`config.mk`:
```
export PLATFORM = ihp-sg13g2
export DESIGN_NAME = board_judge_flat
export DESIGN_NICKNAME = d
export VERILOG_FILES = /design/src/rtl/board_judge_if.sv /design/src/rtl/board_judge.sv /design/src/flat_wrapper.sv
export SDC_FILE = /design/constraint.sdc
export NUM_CORES = 1
export LEC_CHECK = 0
export ABC_AREA = 1
export BUFFER_PORTS_ARGS = -buffer_cell sg13g2_buf_2
export CAP_MARGIN = 20
export CORE_MARGIN = 20
export CORE_UTILIZATION = 53
export CTS_CLUSTER_DIAMETER = 50
export CTS_CLUSTER_SIZE = 6
export DETAILED_ROUTE_END_ITERATION = 8
export PLACE_DENSITY = 0.76
export SYNTH_ARGS = -nofsm -noshare
export SYNTH_HDL_FRONTEND = slang
export SYNTH_SLANG_ARGS = --single-unit
export TNS_END_PERCENT = 50
```
`constraint.sdc`:
```
create_clock -name clk -period 4.53 [get_ports clk]
set_clock_uncertainty 0.1 [all_clocks]
set_input_delay 0.2265 -clock clk [delete_from_list [all_inputs] [get_ports clk]]
set_output_delay 0.2265 -clock clk [all_outputs]
set_load 0.05 [all_outputs]
```
`src/rtl/board_judge_if.sv`:
```
// Handshake/result bundle between the board judge and its controller.
// master: game controller side (drives clr, board, start and placement flags).
// slave : board_judge side (drives busy/done and the scan results).
interface board_judge_if #(
  parameter int unsigned BOARD_N = 5,
  parameter int unsigned LINE_W  = 4
);
  logic                           clr;
  logic [2*BOARD_N*BOARD_N-1:0]   board_in;
  logic                           scan_start;
  logic                           player_done;
  logic                           player2Done;
  logic                           busy;
  logic                           done;
  logic [1:0]                     winner;
  logic [LINE_W-1:0]              win_line;
  logic                           draw;
  logic                           game_over;
  logic                           bad_cell;

  modport master (
    output clr, board_in, scan_start, player_done, player2Done,
    input  busy, done, winner, win_line, draw, game_over, bad_cell
  );

  modport slave (
    input  clr, board_in, scan_start, player_done, player2Done,
    output busy, done, winner, win_line, draw, game_over, bad_cell
  );
endinterface

```
`src/rtl/board_judge.sv`:
```
// board_judge: snapshots a packed BOARD_N x BOARD_N board (2 bits/cell:
// 00 empty, 01 player 1, 10 player 2, 11 invalid) and scans one line per
// cycle (rows, columns, main diagonal, anti-diagonal) for a winner or draw.
// Ports: clk, rst (async active-high), bus (board_judge_if.slave):
//   clr, board_in, scan_start, player_done, player2Done in;
//   busy, done, winner, win_line, draw, game_over, bad_cell out (registered).
// Optional feature macro BOARD_JUDGE_AUTO_SCAN_EN: a change on either
// placement flag also requests a scan, with one pending request held while busy.
module board_judge #(
  parameter int unsigned BOARD_N = 5,
  parameter int unsigned LINE_W  = 4
) (
  input  logic          clk,
  input  logic          rst,
  board_judge_if.slave  bus
);

  localparam int unsigned CELLS = BOARD_N * BOARD_N;
  localparam int unsigned BW    = 2 * CELLS;
  localparam int unsigned L     = 2 * BOARD_N + 2;

  typedef enum logic [1:0] {IDLE, SCAN, REPORT} state_t;

  state_t            state;
  logic [BW-1:0]     snap;
  logic [LINE_W-1:0] line;

  logic [L-1:0] all_p1_c;
  logic [L-1:0] all_p2_c;
  logic         snap_has_empty_c;
  logic         in_has_bad_c;
  logic         start_c;
  logic [1:0]   cell_c;

  // Flat cell index of the k-th cell on line l.
  function automatic int unsigned cell_idx(input int unsigned l, input int unsigned k);
    if (l < BOARD_N)              return l * BOARD_N + k;
    else if (l < 2 * BOARD_N)     return k * BOARD_N + (l - BOARD_N);
    else if (l == 2 * BOARD_N)    return k * BOARD_N + k;
    else                          return k * BOARD_N + (BOARD_N - 1 - k);
  endfunction

  // Per-line ownership flags plus board-wide empty/invalid detection.
  always_comb begin
    all_p1_c         = '1;
    all_p2_c         = '1;
    snap_has_empty_c = 1'b0;
    in_has_bad_c     = 1'b0;
    cell_c           = 2'b00;
    for (int unsigned l = 0; l < L; l++) begin
      for (int unsigned k = 0; k < BOARD_N; k++) begin
        cell_c = snap[2*cell_idx(l, k) +: 2];
        if (cell_c != 2'b01) all_p1_c[l] = 1'b0;
        if (cell_c != 2'b10) all_p2_c[l] = 1'b0;
      end
    end
    for (int unsigned i = 0; i < CELLS; i++) begin
      if (snap[2*i +: 2] == 2'b00)         snap_has_empty_c = 1'b1;
      if (bus.board_in[2*i +: 2] == 2'b11) in_has_bad_c     = 1'b1;
    end
  end

`ifdef BOARD_JUDGE_AUTO_SCAN_EN
  logic pd_q;
  logic p2_q;
  logic pending_q;
  logic auto_c;

  // A flag edge from the placement block is a handoff; treat it as a start.
  assign auto_c  = (bus.player_done != pd_q) | (bus.player2Done != p2_q);
  assign start_c = bus.scan_start | auto_c | pending_q;

  // Flag history and the single pending request taken while a scan runs.
  always_ff @(posedge clk or posedge rst) begin
    if (rst) begin
      pd_q      <= 1'b0;
      p2_q      <= 1'b1;
      pending_q <= 1'b0;
    end else if (bus.clr) begin
      pd_q      <= 1'b0;
      p2_q      <= 1'b1;
      pending_q <= 1'b0;
    end else begin
      pd_q <= bus.player_done;
      p2_q <= bus.player2Done;
      if (state == IDLE)  pending_q <= 1'b0;
      else if (auto_c)    pending_q <= 1'b1;
    end
  end
`else
  logic unused_flags_c;

  assign start_c        = bus.scan_start;
  assign unused_flags_c = bus.player_done ^ bus.player2Done;
`endif

  // Scan FSM with registered result outputs.
  always_ff @(posedge clk or posedge rst) begin
    if (rst) begin
      state         <= IDLE;
      snap          <= '0;
      line          <= '0;
      bus.busy      <= 1'b0;
      bus.done      <= 1'b0;
      bus.winner    <= 2'b00;
      bus.win_line  <= '0;
      bus.draw      <= 1'b0;
      bus.game_over <= 1'b0;
      bus.bad_cell  <= 1'b0;
    end else if (bus.clr) begin
      state         <= IDLE;
      snap          <= '0;
      line          <= '0;
      bus.busy      <= 1'b0;
      bus.done      <= 1'b0;
      bus.winner    <= 2'b00;
      bus.win_line  <= '0;
      bus.draw      <= 1'b0;
      bus.game_over <= 1'b0;
      bus.bad_cell  <= 1'b0;
    end else begin
      bus.done <= 1'b0;
      case (state)
        IDLE: begin
          if (start_c && !bus.game_over) begin
            snap         <= bus.board_in;
            line         <= '0;
            bus.winner   <= 2'b00;
            bus.win_line <= '0;
            bus.draw     <= 1'b0;
            bus.bad_cell <= in_has_bad_c;
            bus.busy     <= 1'b1;
            state        <= SCAN;
          end
        end
        SCAN: begin
          if (all_p1_c[line] || all_p2_c[line]) begin
            bus.winner    <= all_p1_c[line] ? 2'b01 : 2'b10;
            bus.win_line  <= line;
            bus.game_over <= 1'b1;
            bus.busy      <= 1'b0;
            bus.done      <= 1'b1;
            state         <= REPORT;
          end else if (line == LINE_W'(L - 1)) begin
            bus.draw      <= !snap_has_empty_c;
            bus.game_over <= bus.game_over | !snap_has_empty_c;
            bus.busy      <= 1'b0;
            bus.done      <= 1'b1;
            state         <= REPORT;
          end else begin
            line <= line + LINE_W'(1);
          end
        end
        REPORT: begin
          state <= IDLE;
        end
        default: begin
          state <= IDLE;
        end
      endcase
    end
  end

endmodule

```
`src/flat_wrapper.sv`:
```
// flat-port wrapper written by rule: the top's interface ports become plain ports
module board_judge_flat 
#(
  parameter int unsigned BOARD_N = 5,
  parameter int unsigned LINE_W  = 4
)
  (clk, rst, bus_clr, bus_board_in, bus_scan_start, bus_player_done, bus_player2Done, bus_busy, bus_done, bus_winner, bus_win_line, bus_draw, bus_game_over, bus_bad_cell);
  board_judge_if #(.BOARD_N(BOARD_N), .LINE_W(LINE_W)) bus_i ();
  input  logic clk;
  input  logic rst;
  input wire logic [$bits(bus_i.clr)-1:0] bus_clr;
  input wire logic [$bits(bus_i.board_in)-1:0] bus_board_in;
  input wire logic [$bits(bus_i.scan_start)-1:0] bus_scan_start;
  input wire logic [$bits(bus_i.player_done)-1:0] bus_player_done;
  input wire logic [$bits(bus_i.player2Done)-1:0] bus_player2Done;
  output wire logic [$bits(bus_i.busy)-1:0] bus_busy;
  output wire logic [$bits(bus_i.done)-1:0] bus_done;
  output wire logic [$bits(bus_i.winner)-1:0] bus_winner;
  output wire logic [$bits(bus_i.win_line)-1:0] bus_win_line;
  output wire logic [$bits(bus_i.draw)-1:0] bus_draw;
  output wire logic [$bits(bus_i.game_over)-1:0] bus_game_over;
  output wire logic [$bits(bus_i.bad_cell)-1:0] bus_bad_cell;
  assign bus_i.clr = bus_clr;
  assign bus_i.board_in = bus_board_in;
  assign bus_i.scan_start = bus_scan_start;
  assign bus_i.player_done = bus_player_done;
  assign bus_i.player2Done = bus_player2Done;
  assign bus_busy = bus_i.busy;
  assign bus_done = bus_i.done;
  assign bus_winner = bus_i.winner;
  assign bus_win_line = bus_i.win_line;
  assign bus_draw = bus_i.draw;
  assign bus_game_over = bus_i.game_over;
  assign bus_bad_cell = bus_i.bad_cell;
  board_judge #(.BOARD_N(BOARD_N), .LINE_W(LINE_W)) u_core (.clk(clk), .rst(rst), .bus(bus_i));
endmodule
```
==> metrics.md, run 1 <==
| Metric | Value |
|---|---|
| Run status | finished with violations |
| Failing checks | max-fanout violations |
| Count of final max-slew check failures | 0 |
| Primary FF master, synth | dfrbpq_1 |
| Worst Reg2Reg Path Length in Cells | 14 |
| Via density | 5.85 |
| Setup Fix Bufs, Post-CTS | 0 |
| Die H | 157 um |
| Slowest-stage cell, CP | buf_1 |
| Largest delay share family, worst path | simple AND/OR/NAND/NOR gates |
| Initial Utilization | 54.8% |
| Gr ovfl total | 0 |
| Clk buf depth | 2 |
| I/O pins | 67 |
| Post-DP HPWL | 12800 um |
| Hold WC Path Type | input pin to asynchronous set/reset pin |
| Number of routed nets with antenna violations | 0 |
| Setup violators final | 0 |
| WL/cell | 24.2 um |
| Post-Synthesis Cells | 542 |
| Total GRT Usage | 9.80% |
| RSZ-0062 raised after global routing | false |
| CTS sink cnt | 67 |
| PortBufs | 64 |
| Most Used Layer, Global Route | Metal2 |
| Area Growth Syn to Fin | 26.0% |
| Critical path fanouts, max | 8 |
| Synth top area share | 45.3% |
| Critical path depth | 14 |
| Compound-cell area share of the yosys netlist | 9.84% |
| Worst Path Arrival | 1.99 ns |
| RD Place Congestion | 0.533 |
| WP data required | 4.65 ns |
| Crit Reg-Reg Endpoint | u_core.bus.win_line[3] |
| Final Cycle Share | 41.3% |
| Clk slew on worst S/H paths | 0.03 ns |
| Final WS setup | 2.66 ns |
| GR Util Metal2 | 25.1% |
| Largest family of logic cells by synthesized area | simple AND/OR/NAND/NOR gates |
| Mean post-synth cell area | 13.4 um2 |
| FP Rows | 30 |
| CP endpoint kind | flop |
| Fraction of layout cells with a size suffix above 1 | 21.3% |
| Slew margin rel. | 85.8% |
| Crit path cell chain | buf_1 -> nor3_1 -> nand3_1 -> nand2_1 -> a21oi_2 -> nand2b_1 -> nand2_2 -> nor2_2 -> nor3_1 -> nand2_1 -> nand2_1 -> buf_1 -> nand2_1 -> o21ai_1 |
| Max-cap violations | 0 |
| Multiplexer share of the synthesized area | 0% |
| CP endpoint | u_core.bus.win_line[3] |
| ANT cells | 0 |
| Clk Latency, worst-skew pair | 0.34 ns |
| Synth Warn # | 1 |
| R2r startpoint | u_core.line[0] |
| Metal3 usage | 15.1% |
| Total die area | 24600 um2 |
| Syn Std Cell Area | 7240 um2 |
| Total number of vias | 4083 |
| Pre-CTS setup slack | 2.69 ns |
| XOR/XNOR share of the synthesized area | 0% |
| Sequential fraction of the synthesis area | 45.3% |
| Setup crit start kind | flop |
| Min Hold Slack | 0.127 ns |
| Post-synth cell types | 28 |
| Total negative setup slack | 0 ns |
| CP max stage delay | 0.25 ns |
| FMAX | 0.534 GHz |
| FILL cells | 670 |
| Final #Nets | 743 |
| # DRC | 0 |
| Flop and latch count out of synthesis | 67 |
| Number of global-route vias before repair | 4048 |
| Metal4 GRT Util | 0.170% |
| Core area | 13200 um2 |
| Clock period minus worst slack | 1.87 ns |
| Initial antenna violation count | 0 |
| Final hold vios | 0 |
| Peak VDD IR | 2.82 mV |
| Worst-margin pin slew | 0.356 ns |
| CTS buffer count | 17 |
| Top post-synthesis cells by count | nand2_1 (164), dfrbpq_1 (67), o21ai_1 (60), nor2_1 (57), inv_1 (35) |
| Root buf cell | buf_4 |
| Pin count of the biggest net entering global routing | 17 |
| Top cells by area, synth | dfrbpq_1 (45%), nand2_1 (16%), o21ai_1 (7.5%) |
| Drt pass-1 iters | 4 |
| First-pass GRT wire length | 26500 um |
| Drt total wl | 16900 um |
| Iter 0 DRT Violations | 227 |
| Critical Path Most Common Cell | nand2_1 |
| CTS H-tree depth | 4 |
| CTS tree | done |
| Reg2reg setup slack | 2.66 ns |
| Max-fanout violation count | 1 |
| CP startpoint | u_core.line[0] |
| Worst Path Buf+Inv | 2 |
| Simple-gate portion of the synthesized area | 35.7% |
| Die width | 157 um |
| Setup CP Type | flop to flop |
| Most numerous cell in the Yosys netlist | nand2_1 |
| Power per cell area | 162 nW/um2 |
| Area leader, netlist | dfrbpq_1 |
| LEAKAGE | 0.312 uW |
| Well Taps | 0 |
| Syn nets | 598 |
[cell type report]
cell class              instances  area, um2  area share (%)
clock buffers                  17        392            4.29
clock inverters                13       70.8           0.775
inverters                      70        474            5.19
multi-input cells             389       3300            36.2
flip-flops and latches         67       3280            36.0
repair buffers                142       1610            17.6
[flip-flops by register name (all words and copies together), names as in the netlist]
signal / count
u_core.bus.bad_cell: 1
u_core.bus.busy: 1
u_core.bus.done: 1
u_core.bus.draw: 1
u_core.bus.game_over: 1
u_core.bus.win_line: 4
u_core.bus.winner: 2
u_core.line: 4
u_core.snap: 50
u_core.state: 2
[worst min path at each step]
| stage | from | endpoint | slack (ns) | cells past startpoint |
|---|---|---|---|---|
| after floorplan | u_core.snap[4] | u_core.snap[4] | 0.19 | 2 |
| after global placement | u_core.bus.draw | u_core.bus.draw | 0.17 | 2 |
| after detailed placement | u_core.bus.winner[1] | u_core.bus.winner[1] | 0.18 | 2 |
| after CTS | rst | u_core.snap[44] | 0.10 | 2 |
| after global routing | rst | u_core.snap[44] | 0.13 | 2 |
| final | rst | u_core.snap[44] | 0.13 | 2 |
[worst register-to-register path: stages (launching register included)]
cell and delay, ns:
dfrbpq_1 0.24, buf_1 0.25, nor3_1 0.10, nand3_1 0.07, nand2_1 0.09, a21oi_2 0.07
nand2b_1 0.07, nand2_2 0.04, nor2_2 0.04, nor3_1 0.19, nand2_1 0.10, nand2_1 0.10
buf_1 0.18, nand2_1 0.08, o21ai_1 0.04
[metrics by stage]
step | std cells | cell area, um2 | total power (uW) | utilization (%)
2_1_floorplan | 542 | 7240 | 957 | -
3_3_place_gp | 617 | 7830 | 1000 | 59.2
3_5_place_dp | 617 | 7830 | 1010 | 59.2
4_1_cts | 698 | 9130 | 1480 | 69.0
5_1_grt | 698 | 9130 | 1530 | 69.0
6_report | 698 | 9130 | 1480 | 69.0
[placed cells by master, fill, tap and decap left out, drive strengths merged]
| master | netlist | final |
|---|---|---|
| a21oi | 7 | 7 |
| nor3 | 18 | 18 |
| nand3b | 1 | 1 |
| a221oi | 5 | 5 |
| nor2b | 5 | 5 |
| dfrbpq | 67 | 67 |
| and2 | 1 | 1 |
| nor2 | 62 | 62 |
| inv | 70 | 83 |
| nand2b | 2 | 2 |
| o21ai | 60 | 60 |
| nand2 | 181 | 181 |
| nor4 | 5 | 5 |
| a22oi | 1 | 1 |
| buf | 16 | 108 |
| and3 | 1 | 1 |
| nand3 | 30 | 30 |
| nand4 | 10 | 10 |
| dlygate4sd3 | 0 | 51 |
[routing by layer]
metal | vias to the layer above | wire length (um)
Metal2 | 1836 | 8580
Metal3 | 159 | 7400
Metal4 | 6 | 874
Metal1 | 2082 | -
Metal5 | - | 62
[what timing repair did]
item,in CTS,in global routing
gates resized for setup,0,0
hold buffers,51,0
endpoints found under the hold margin,51,0
setup endpoints to repair,0,0
[kinds of logic (layout without fill, tap and decap cells)]
logic type | Yosys count | after routing
AOI/OAI and AO/OA | 73 | 73
DFF | 67 | 67
buffers and inverters | 86 | 242
and+or+nand+nor | 316 | 316
[power by group]
| group | switching, uW | total [uW] | internal (uW) |
|---|---|---|---|
| logic | 99.8 | 168 | 68.6 |
| registers | 17.2 | 862 | 844 |
| clock network | 173 | 448 | 275 |
Power figures use the tool's default switching activity.
==> run 2: changes to the inputs <==
--- a/config.mk
+++ b/config.mk
@@ -9,11 +9,11 @@
 export BUFFER_PORTS_ARGS = -buffer_cell sg13g2_buf_2
 export CAP_MARGIN = 20
 export CORE_MARGIN = 20
-export CORE_UTILIZATION = 53
+export CORE_UTILIZATION = 52
 export CTS_CLUSTER_DIAMETER = 50
 export CTS_CLUSTER_SIZE = 6
 export DETAILED_ROUTE_END_ITERATION = 8
-export PLACE_DENSITY = 0.76
+export PLACE_DENSITY = 0.78
 export SYNTH_ARGS = -nofsm -noshare
 export SYNTH_HDL_FRONTEND = slang
 export SYNTH_SLANG_ARGS = --single-unit
==> constraint.sdc (replaced) <==
create_clock -name clk -period 1.64 [get_ports clk]
set_clock_uncertainty 0.1 [all_clocks]
set_input_delay 0.082 -clock clk [delete_from_list [all_inputs] [get_ports clk]]
set_output_delay 0.082 -clock clk [all_outputs]
set_load 0.05 [all_outputs]
==> run 2 against run 1 <==
  * The run still ends with max-fanout violations unresolved
  * Largest power group unchanged
  * Count of clock-buffer cells in the layout stayed put
  * Sequential power grew to 2.8 times the previous value
  * First-iteration DRC count is 28% higher
  * Flip-flop and latch count stayed put
  * Cell count is 2.7% higher
  * Largest cell class unchanged
  * Register-to-register slack worse by 2.6 ns
  * Non-clock buffer count is 19 higher
  * Core utilization is 1.2 points higher
  * Die area is 1.4% higher
  * Fmax is 19% higher
  * Critical path type unchanged
==> metrics.md, run 2 (synthesis results as in run 1) <==
| Metric | Value |
|---|---|
| Run status | finished with violations (unchanged) |
| Failing checks | max-fanout violations (unchanged) |
| Via density | 5.89 (was 5.85) |
| Count of final max-slew check failures | 0 (unchanged) |
| Max-fanout violation count | 1 (unchanged) |
| Max-cap violations | 0 (unchanged) |
| Metal3 WL | 7410 um (was 7400 um) |
| Core area | 13300 um2 (was 13200 um2) |
| RD Place Congestion | 0.531 (was 0.533) |
| Fin cells | 717 (was 698) |
| CTS H-tree depth | 4 (unchanged) |
| Setup CP Type | flop to flop (unchanged) |
| Drt pass-1 iters | 4 (unchanged) |
| Number of routed nets with antenna violations | 0 (unchanged) |
| Clk buf depth | 2 (unchanged) |
| Fraction of layout cells with a size suffix above 1 | 23.4% (was 21.3%) |
| Commonest non-fill, non-tap cell in the layout | nand2_1 (unchanged) |
| Metal4 wire length | 884 um (was 874 um) |
| Final #Nets | 762 (was 743) |
| Setup crit start kind | flop (unchanged) |
| Post-route Metal2 wirelength | 9070 um (was 8580 um) |
| Gr ovfl total | 0 (unchanged) |
| LEAKAGE | 0.309 uW (was 0.312 uW) |
| Hold WC Path Type | input pin to flop (was input pin to asynchronous set/reset pin) |
| Max FFs per register | 50 (unchanged) |
| Die H | 158 um (was 157 um) |
| Power per cell area | 440 nW/um2 (was 162 nW/um2) |
| Area Growth Syn to Fin | 29.3% (was 26.0%) |
| Peak VDD IR | 7.58 mV (was 2.82 mV) |
| CTS tree | done (unchanged) |
| Most frequent cells in the layout | nand2_1 (160), buf_2 (69), dfrbpq_1 (63) (was nand2_1 (164), dfrbpq_1 (67), buf_2 (64)) |
| Worst-margin pin slew | 0.274 ns (was 0.356 ns) |
| PortBufs | 64 (unchanged) |
| FILL cells | 658 (was 670) |
| I/O pins | 67 (unchanged) |
| Biggest register | u_core.snap (unchanged) |
| ANT cells | 0 (unchanged) |
| Clk Latency, worst-skew pair | 0.33 ns (was 0.34 ns) |
| Critical path fanouts, max | 8 (unchanged) |
| Root buf cell | buf_4 (unchanged) |
| Number of global-route vias before repair | 4115 (was 4048) |
| Drt total wl | 17500 um (was 16900 um) |
| Final Cycle Share | 96.2% (was 41.3%) |
| CP endpoint kind | flop (unchanged) |
| WL/cell | 24.4 um (was 24.2 um) |
| Iter 0 DRT Violations | 291 (was 227) |
| Slew margin rel. | 89.1% (was 85.8%) |
| # DRC | 0 (unchanged) |
| CTS sink cnt | 67 (unchanged) |
| CTS buffer count | 17 (unchanged) |
| First-pass GRT wire length | 26900 um (was 26500 um) |
| Pre-CTS setup slack | 0.0783 ns (was 2.69 ns) |
| Setup violators final | 0 (unchanged) |
| FMAX | 0.634 GHz (was 0.534 GHz) |
| Well Taps | 0 (unchanged) |
| Final hold vios | 0 (unchanged) |
| Worst Path Arrival | 1.68 ns (was 1.99 ns) |
| Final WS setup | 0.0628 ns (was 2.66 ns) |
| Initial Utilization | 54.3% (was 54.8%) |
| Pin count of the biggest net entering global routing | 17 (unchanged) |
| Clock period minus worst slack | 1.58 ns (was 1.87 ns) |
| Die width | 158 um (was 157 um) |
| WP data required | 1.74 ns (was 4.65 ns) |
| Top Registers | u_core.snap: 50 flops, u_core.bus.win_line: 4 flops, u_core.line: 4 flops (unchanged) |
| Clk slew on worst S/H paths | 0.03 ns (about the same) |
| Initial antenna violation count | 0 (unchanged) |
| Total GRT Usage | 9.78% (was 9.80%) |
| Post-DP HPWL | 13200 um (was 12800 um) |
| Total number of vias | 4226 (was 4083) |
| Total die area | 25000 um2 (was 24600 um2) |
| Dpl cells | 629 (was 617) |
| FP Rows | 30 (unchanged) |
run 2: power by group:
part	switching (uW)	internal (uW)
clock network	483	758
registers	47.9	2330
logic	287	209
total	818	3300
run 2: per-stage QoR:
| stage | area [um2] | util [%] | TNS, ns | total power [uW] | hold WS, ns |
|---|---|---|---|---|---|
| 3_5_place_dp | 7970 | 59.7 | 0 | 2800 | 0.158 |
| 6_report | 9370 | 70.3 | 0 | 4120 | 0.128 |
| 5_1_grt | 9370 | 70.3 | -0.0488 | 4250 | 0.148 |
| 2_1_floorplan | 7240 | - | 0 | 2640 | 0.0814 |
| 4_1_cts | 9280 | 69.6 | 0 | 4110 | 0.115 |
| 3_3_place_gp | 7970 | 59.7 | 0 | 2790 | 0.155 |
run 2: what timing repair did:
item,CTS,global route
setup buffers,0,6
setup endpoints to repair,0,10
endpoints found under the hold margin,60,0
hold buffers,52,0
resized for setup,0,14
run 2: metal layers:
layer	GRT usage, %	vias to the layer above	share of wire (%)
Metal5	0	-	0.49
Metal4	0.0557	7	5.1
Metal3	15.0	166	42
Metal2	25.3	1927	52
Metal1	-	2126	-
run 2: critical path, stage by stage, from the launching register on:
cell	delay, ns
dfrbpq_2	0.19
buf_8	0.10
nor3_2	0.14
nand3_1	0.11
a21oi_1	0.11
nand2b_1	0.10
nand2_2	0.05
nor2_2	0.09
nor2_2	0.07
nand3_1	0.08
nand2_2	0.10
buf_1	0.11
o21ai_1	0.10
run 2: worst paths after layout:
path	start	end	slack, ns	depth (start not counted)
min in group asynchronous	rst	u_core.snap[43]	0.33	3
min	bus_scan_start	u_core.bus.draw	0.13	6
max	u_core.line[0]	u_core.bus.game_over	0.06	12
max reg2reg	u_core.line[0]	u_core.bus.game_over	0.06	12
max in group asynchronous	rst	u_core.snap[34]	0.65	5
min reg2reg	u_core.bus.winner[1]	u_core.bus.winner[1]	0.19	2
run 2: layout make-up:
cell class / count / area, um2 / area share (%)
flip-flops and latches: 67 / 3290 / 35.1
repair buffers: 161 / 1810 / 19.3
multi-input cells: 389 / 3320 / 35.5
clock inverters: 13 / 70.8 / 0.755
inverters: 70 / 483 / 5.15
clock buffers: 17 / 392 / 4.18
==> run 3: changes to the inputs <==
--- a/config.mk
+++ b/config.mk
@@ -5,7 +5,7 @@
 export SDC_FILE = /design/constraint.sdc
 export NUM_CORES = 1
 export LEC_CHECK = 0
-export ABC_AREA = 1
+export ABC_AREA = 0
 export BUFFER_PORTS_ARGS = -buffer_cell sg13g2_buf_2
 export CAP_MARGIN = 20
 export CORE_MARGIN = 20
==> run 3 against run 2 <==
  * The run ends with max-fanout violations, negative setup slack unresolved
  * Flip-flop and latch count is the same
  * First-iteration DRC count grew 18%
  * Critical path type unchanged
  * Power grew 4.8%
  * Wire length grew 7.5%
  * Clock power is essentially flat
  * Global-route usage shrank 0.12 points
  * Cell area grew 2.4%
  * Via count grew 8.8%
  * Fmax shrank 6.2%
  * Largest power group unchanged
  * Synthesized area grew 1.5%
  * Die area grew 1.1%
==> metrics.md, run 3 <==
| Metric | Value |
|---|---|
| Number of global-route vias before repair | 4316 (was 4115) |
| Top cells by area, synth | dfrbpq_1 (45%), nand2_1 (11%), a21oi_1 (7.0%) (was dfrbpq_1 (45%), nand2_1 (16%), o21ai_1 (7.5%)) |
| Synth Warn # | 1 (unchanged) |
| CP max stage delay | 0.22 ns (was 0.19 ns) |
| Setup violators final | 6 (was 0) |
| WP data required | 1.74 ns (about the same) |
| Post-DP HPWL | 13700 um (was 13200 um) |
| Top post-synthesis cells by count | nand2_1 (108), dfrbpq_1 (67), a21oi_1 (57), nand2b_1 (53), nor2_1 (28) (was nand2_1 (164), dfrbpq_1 (67), o21ai_1 (60), nor2_1 (57), inv_1 (35)) |
| R2r startpoint | u_core.line[0] (unchanged) |
| Die width | 159 um (was 158 um) |
| Initial antenna violation count | 0 (unchanged) |
| Clk Latency, worst-skew pair | 0.33 ns (about the same) |
| Sequential fraction of the synthesis area | 44.6% (was 45.3%) |
| Final WS setup | -0.0409 ns (was 0.0628 ns) |
| Setup crit start kind | flop (unchanged) |
| Die H | 159 um (was 158 um) |
| Crit Reg-Reg Endpoint | u_core.bus.game_over (unchanged) |
| Top Registers | u_core.snap: 50 flops, u_core.bus.win_line: 4 flops, u_core.line: 4 flops (unchanged) |
| Max FFs per register | 50 (unchanged) |
| Min Hold Slack | 0.0108 ns (was 0.128 ns) |
| Commonest non-fill, non-tap cell in the layout | nand2_1 (unchanged) |
| RD Place Congestion | 0.523 (was 0.531) |
| Failing checks | max-fanout violations, negative setup slack (was max-fanout violations) |
| Final Cycle Share | 102% (was 96.2%) |
| Most numerous cell in the Yosys netlist | nand2_1 (unchanged) |
| Final hold vios | 0 (unchanged) |
| Cell area after placement | 7960 um2 (was 7970 um2) |
| PortBufs | 64 (unchanged) |
| Biggest register | u_core.snap (unchanged) |
| Pin count of the biggest net entering global routing | 17 (unchanged) |
| LEAKAGE | 0.313 uW (was 0.309 uW) |
| Reg2reg setup slack | -0.04 ns (was 0.06 ns) |
| Post-Synthesis Cells | 501 (was 542) |
| Gr ovfl total | 0 (unchanged) |
| Flop and latch count out of synthesis | 67 (unchanged) |
| FMAX | 0.595 GHz (was 0.634 GHz) |
| Primary FF master, synth | dfrbpq_1 (unchanged) |
| Core area | 13400 um2 (was 13300 um2) |
| Well Taps | 0 (unchanged) |
| Total die area | 25300 um2 (was 25000 um2) |
| Syn Std Cell Area | 7350 um2 (was 7240 um2) |
| Worst-margin pin slew | 0.295 ns (was 0.274 ns) |
| Max-fanout violation count | 1 (unchanged) |
| Initial Utilization | 54.7% (was 54.3%) |
| Drt total wl | 18800 um (was 17500 um) |
| Total number of vias | 4597 (was 4226) |
| Worst Path Arrival | 1.78 ns (was 1.68 ns) |
| Final #Nets | 738 (was 762) |
| Mean post-synth cell area | 14.7 um2 (was 13.4 um2) |
| Slowest-stage cell, CP | dfrbpq_2 (unchanged) |
| Syn nets | 557 (was 598) |
| Area leader, netlist | dfrbpq_1 (unchanged) |
| Fraction of layout cells with a size suffix above 1 | 21.8% (was 23.4%) |
| CTS H-tree depth | 4 (unchanged) |
| Total GRT Usage | 9.66% (was 9.78%) |
| Root buf cell | buf_4 (unchanged) |
| Crit path cell chain | buf_8 -> nand3b_1 -> nor4_2 -> a21oi_2 -> nor4_2 -> or4_2 -> or3_2 -> buf_1 -> buf_1 -> nor3_2 -> nor3_2 (was buf_8 -> nor3_2 -> nand3_1 -> a21oi_1 -> nand2b_1 -> nand2_2 -> nor2_2 -> nor2_2 -> nand3_1 -> nand2_2 -> buf_1 -> o21ai_1) |
| # DRC | 0 (unchanged) |
| Clk slew on worst S/H paths | 0.03 ns (about the same) |
| Iter 0 DRT Violations | 342 (was 291) |
| CP endpoint kind | flop (unchanged) |
| CTS sink cnt | 67 (unchanged) |
| Slew margin rel. | 88.2% (was 89.1%) |
| Via density | 6.63 (was 5.89) |
| FP Rows | 30 (unchanged) |
| Power per cell area | 450 nW/um2 (was 440 nW/um2) |
| Max-cap violations | 0 (unchanged) |
| Clock period minus worst slack | 1.68 ns (was 1.58 ns) |
| Hold WC Path Type | input pin to asynchronous set/reset pin (was input pin to flop) |
| Most frequent cells in the layout | nand2_1 (108), buf_2 (70), buf_1 (65) (was nand2_1 (160), buf_2 (69), dfrbpq_1 (63)) |
| Number of routed nets with antenna violations | 0 (unchanged) |
| Worst Reg2Reg Path Length in Cells | 11 (was 12) |
| Drt pass-1 iters | 5 (was 4) |
| ANT cells | 0 (unchanged) |
| Run status | finished with violations (unchanged) |
| CTS tree | done (unchanged) |
| Count of final max-slew check failures | 0 (unchanged) |
| Synth top area share | 44.6% (was 45.3%) |
| Post-synth cell types | 38 (was 28) |
| Pwr Total | 4320 uW (was 4120 uW) |
| CTS buffer count | 17 (unchanged) |
| Setup CP Type | flop to flop (unchanged) |
| Peak VDD IR | 7.13 mV (was 7.58 mV) |
| Critical path fanouts, max | 8 (unchanged) |
| Clk buf depth | 2 (unchanged) |
| RSZ-0062 raised after global routing | true |
| Finished Cell Area | 9600 um2 (was 9370 um2) |
| Area Growth Syn to Fin | 30.5% (was 29.3%) |
| I/O pins | 67 (unchanged) |
| WL/cell | 27.1 um (was 24.4 um) |
| First-pass GRT wire length | 28100 um (was 26900 um) |
-- run 3: logic make-up after synthesis --
kind of cell / Yosys count / share of synthesized area [%]
buf+inv: 43 / 6.54
simple gates: 284 / 34.7
compound gates: 107 / 14.1
flops: 67 / 44.6
-- run 3: worst max-delay path: cells and delay by family (launching register included) --
family	cells	cell delay [ns]
AOI/OAI and AO/OA	1	0.06
buffers and inverters	3	0.25
DFF	1	0.22
and+or+nand+nor	7	0.92
-- run 3: stage by stage --
| stage | util [%] | setup slack, ns | std cells | setup TNS, ns |
|---|---|---|---|---|
| after global routing | 71.4 | -0.0719 | 693 | -0.473 |
| final | 71.4 | -0.0409 | 693 | -0.103 |
| after floorplan | - | 0.0792 | 501 | 0 |
| after detailed placement | 59.2 | -0.0457 | 589 | -0.0531 |
| after global placement | 59.2 | 0.0383 | 589 | 0 |
| after CTS | 69.1 | 0.00112 | 672 | 0 |
-- run 3: worst max-delay path by stage --
stage	start	endpoint	slack, ns
final	u_core.line[0]	u_core.bus.game_over	-0.04
after global routing	u_core.line[0]	u_core.bus.game_over	-0.07
after CTS	u_core.line[0]	u_core.bus.win_line[1]	0.001
after detailed placement	u_core.line[0]	u_core.line[0]	-0.05
after global placement	u_core.line[0]	u_core.line[0]	0.04
after floorplan	rst	u_core.bus.bad_cell	0.08
-- run 3: layout make-up --
| type | instances | area, um2 |
|---|---|---|
| clock inverters | 13 | 70.8 |
| fillers | 590 | 3850 |
| flip-flops and latches | 67 | 3310 |
| multi-input cells | 391 | 3710 |
| repair buffers | 189 | 2010 |
| inverters | 16 | 96.2 |
| clock buffers | 17 | 392 |
-- run 3: repair_timing --
| action | CTS | global route |
|---|---|---|
| setup endpoints to repair | 4 | 15 |
| pin swaps | 2 | 11 |
| gates resized for setup | 3 | 38 |
| hold buffers | 51 | 0 |
| endpoints found under the hold margin | 55 | 0 |
| setup buffers | 2 | 21 |
-- run 3: layer usage --
layer	GRT usage (%)	up-vias	routed length (um)
Metal5	0	-	84
Metal4	0.965	10	2020
Metal3	14.2	329	7660
Metal2	24.9	2103	9000
Metal1	-	2155	-
-- run 3: power by group --
| group | switching [uW] | internal [uW] | total [uW] |
|---|---|---|---|
| registers | 76.6 | 2350 | 2430 |
| logic | 351 | 301 | 652 |
| clock network | 481 | 758 | 1240 |
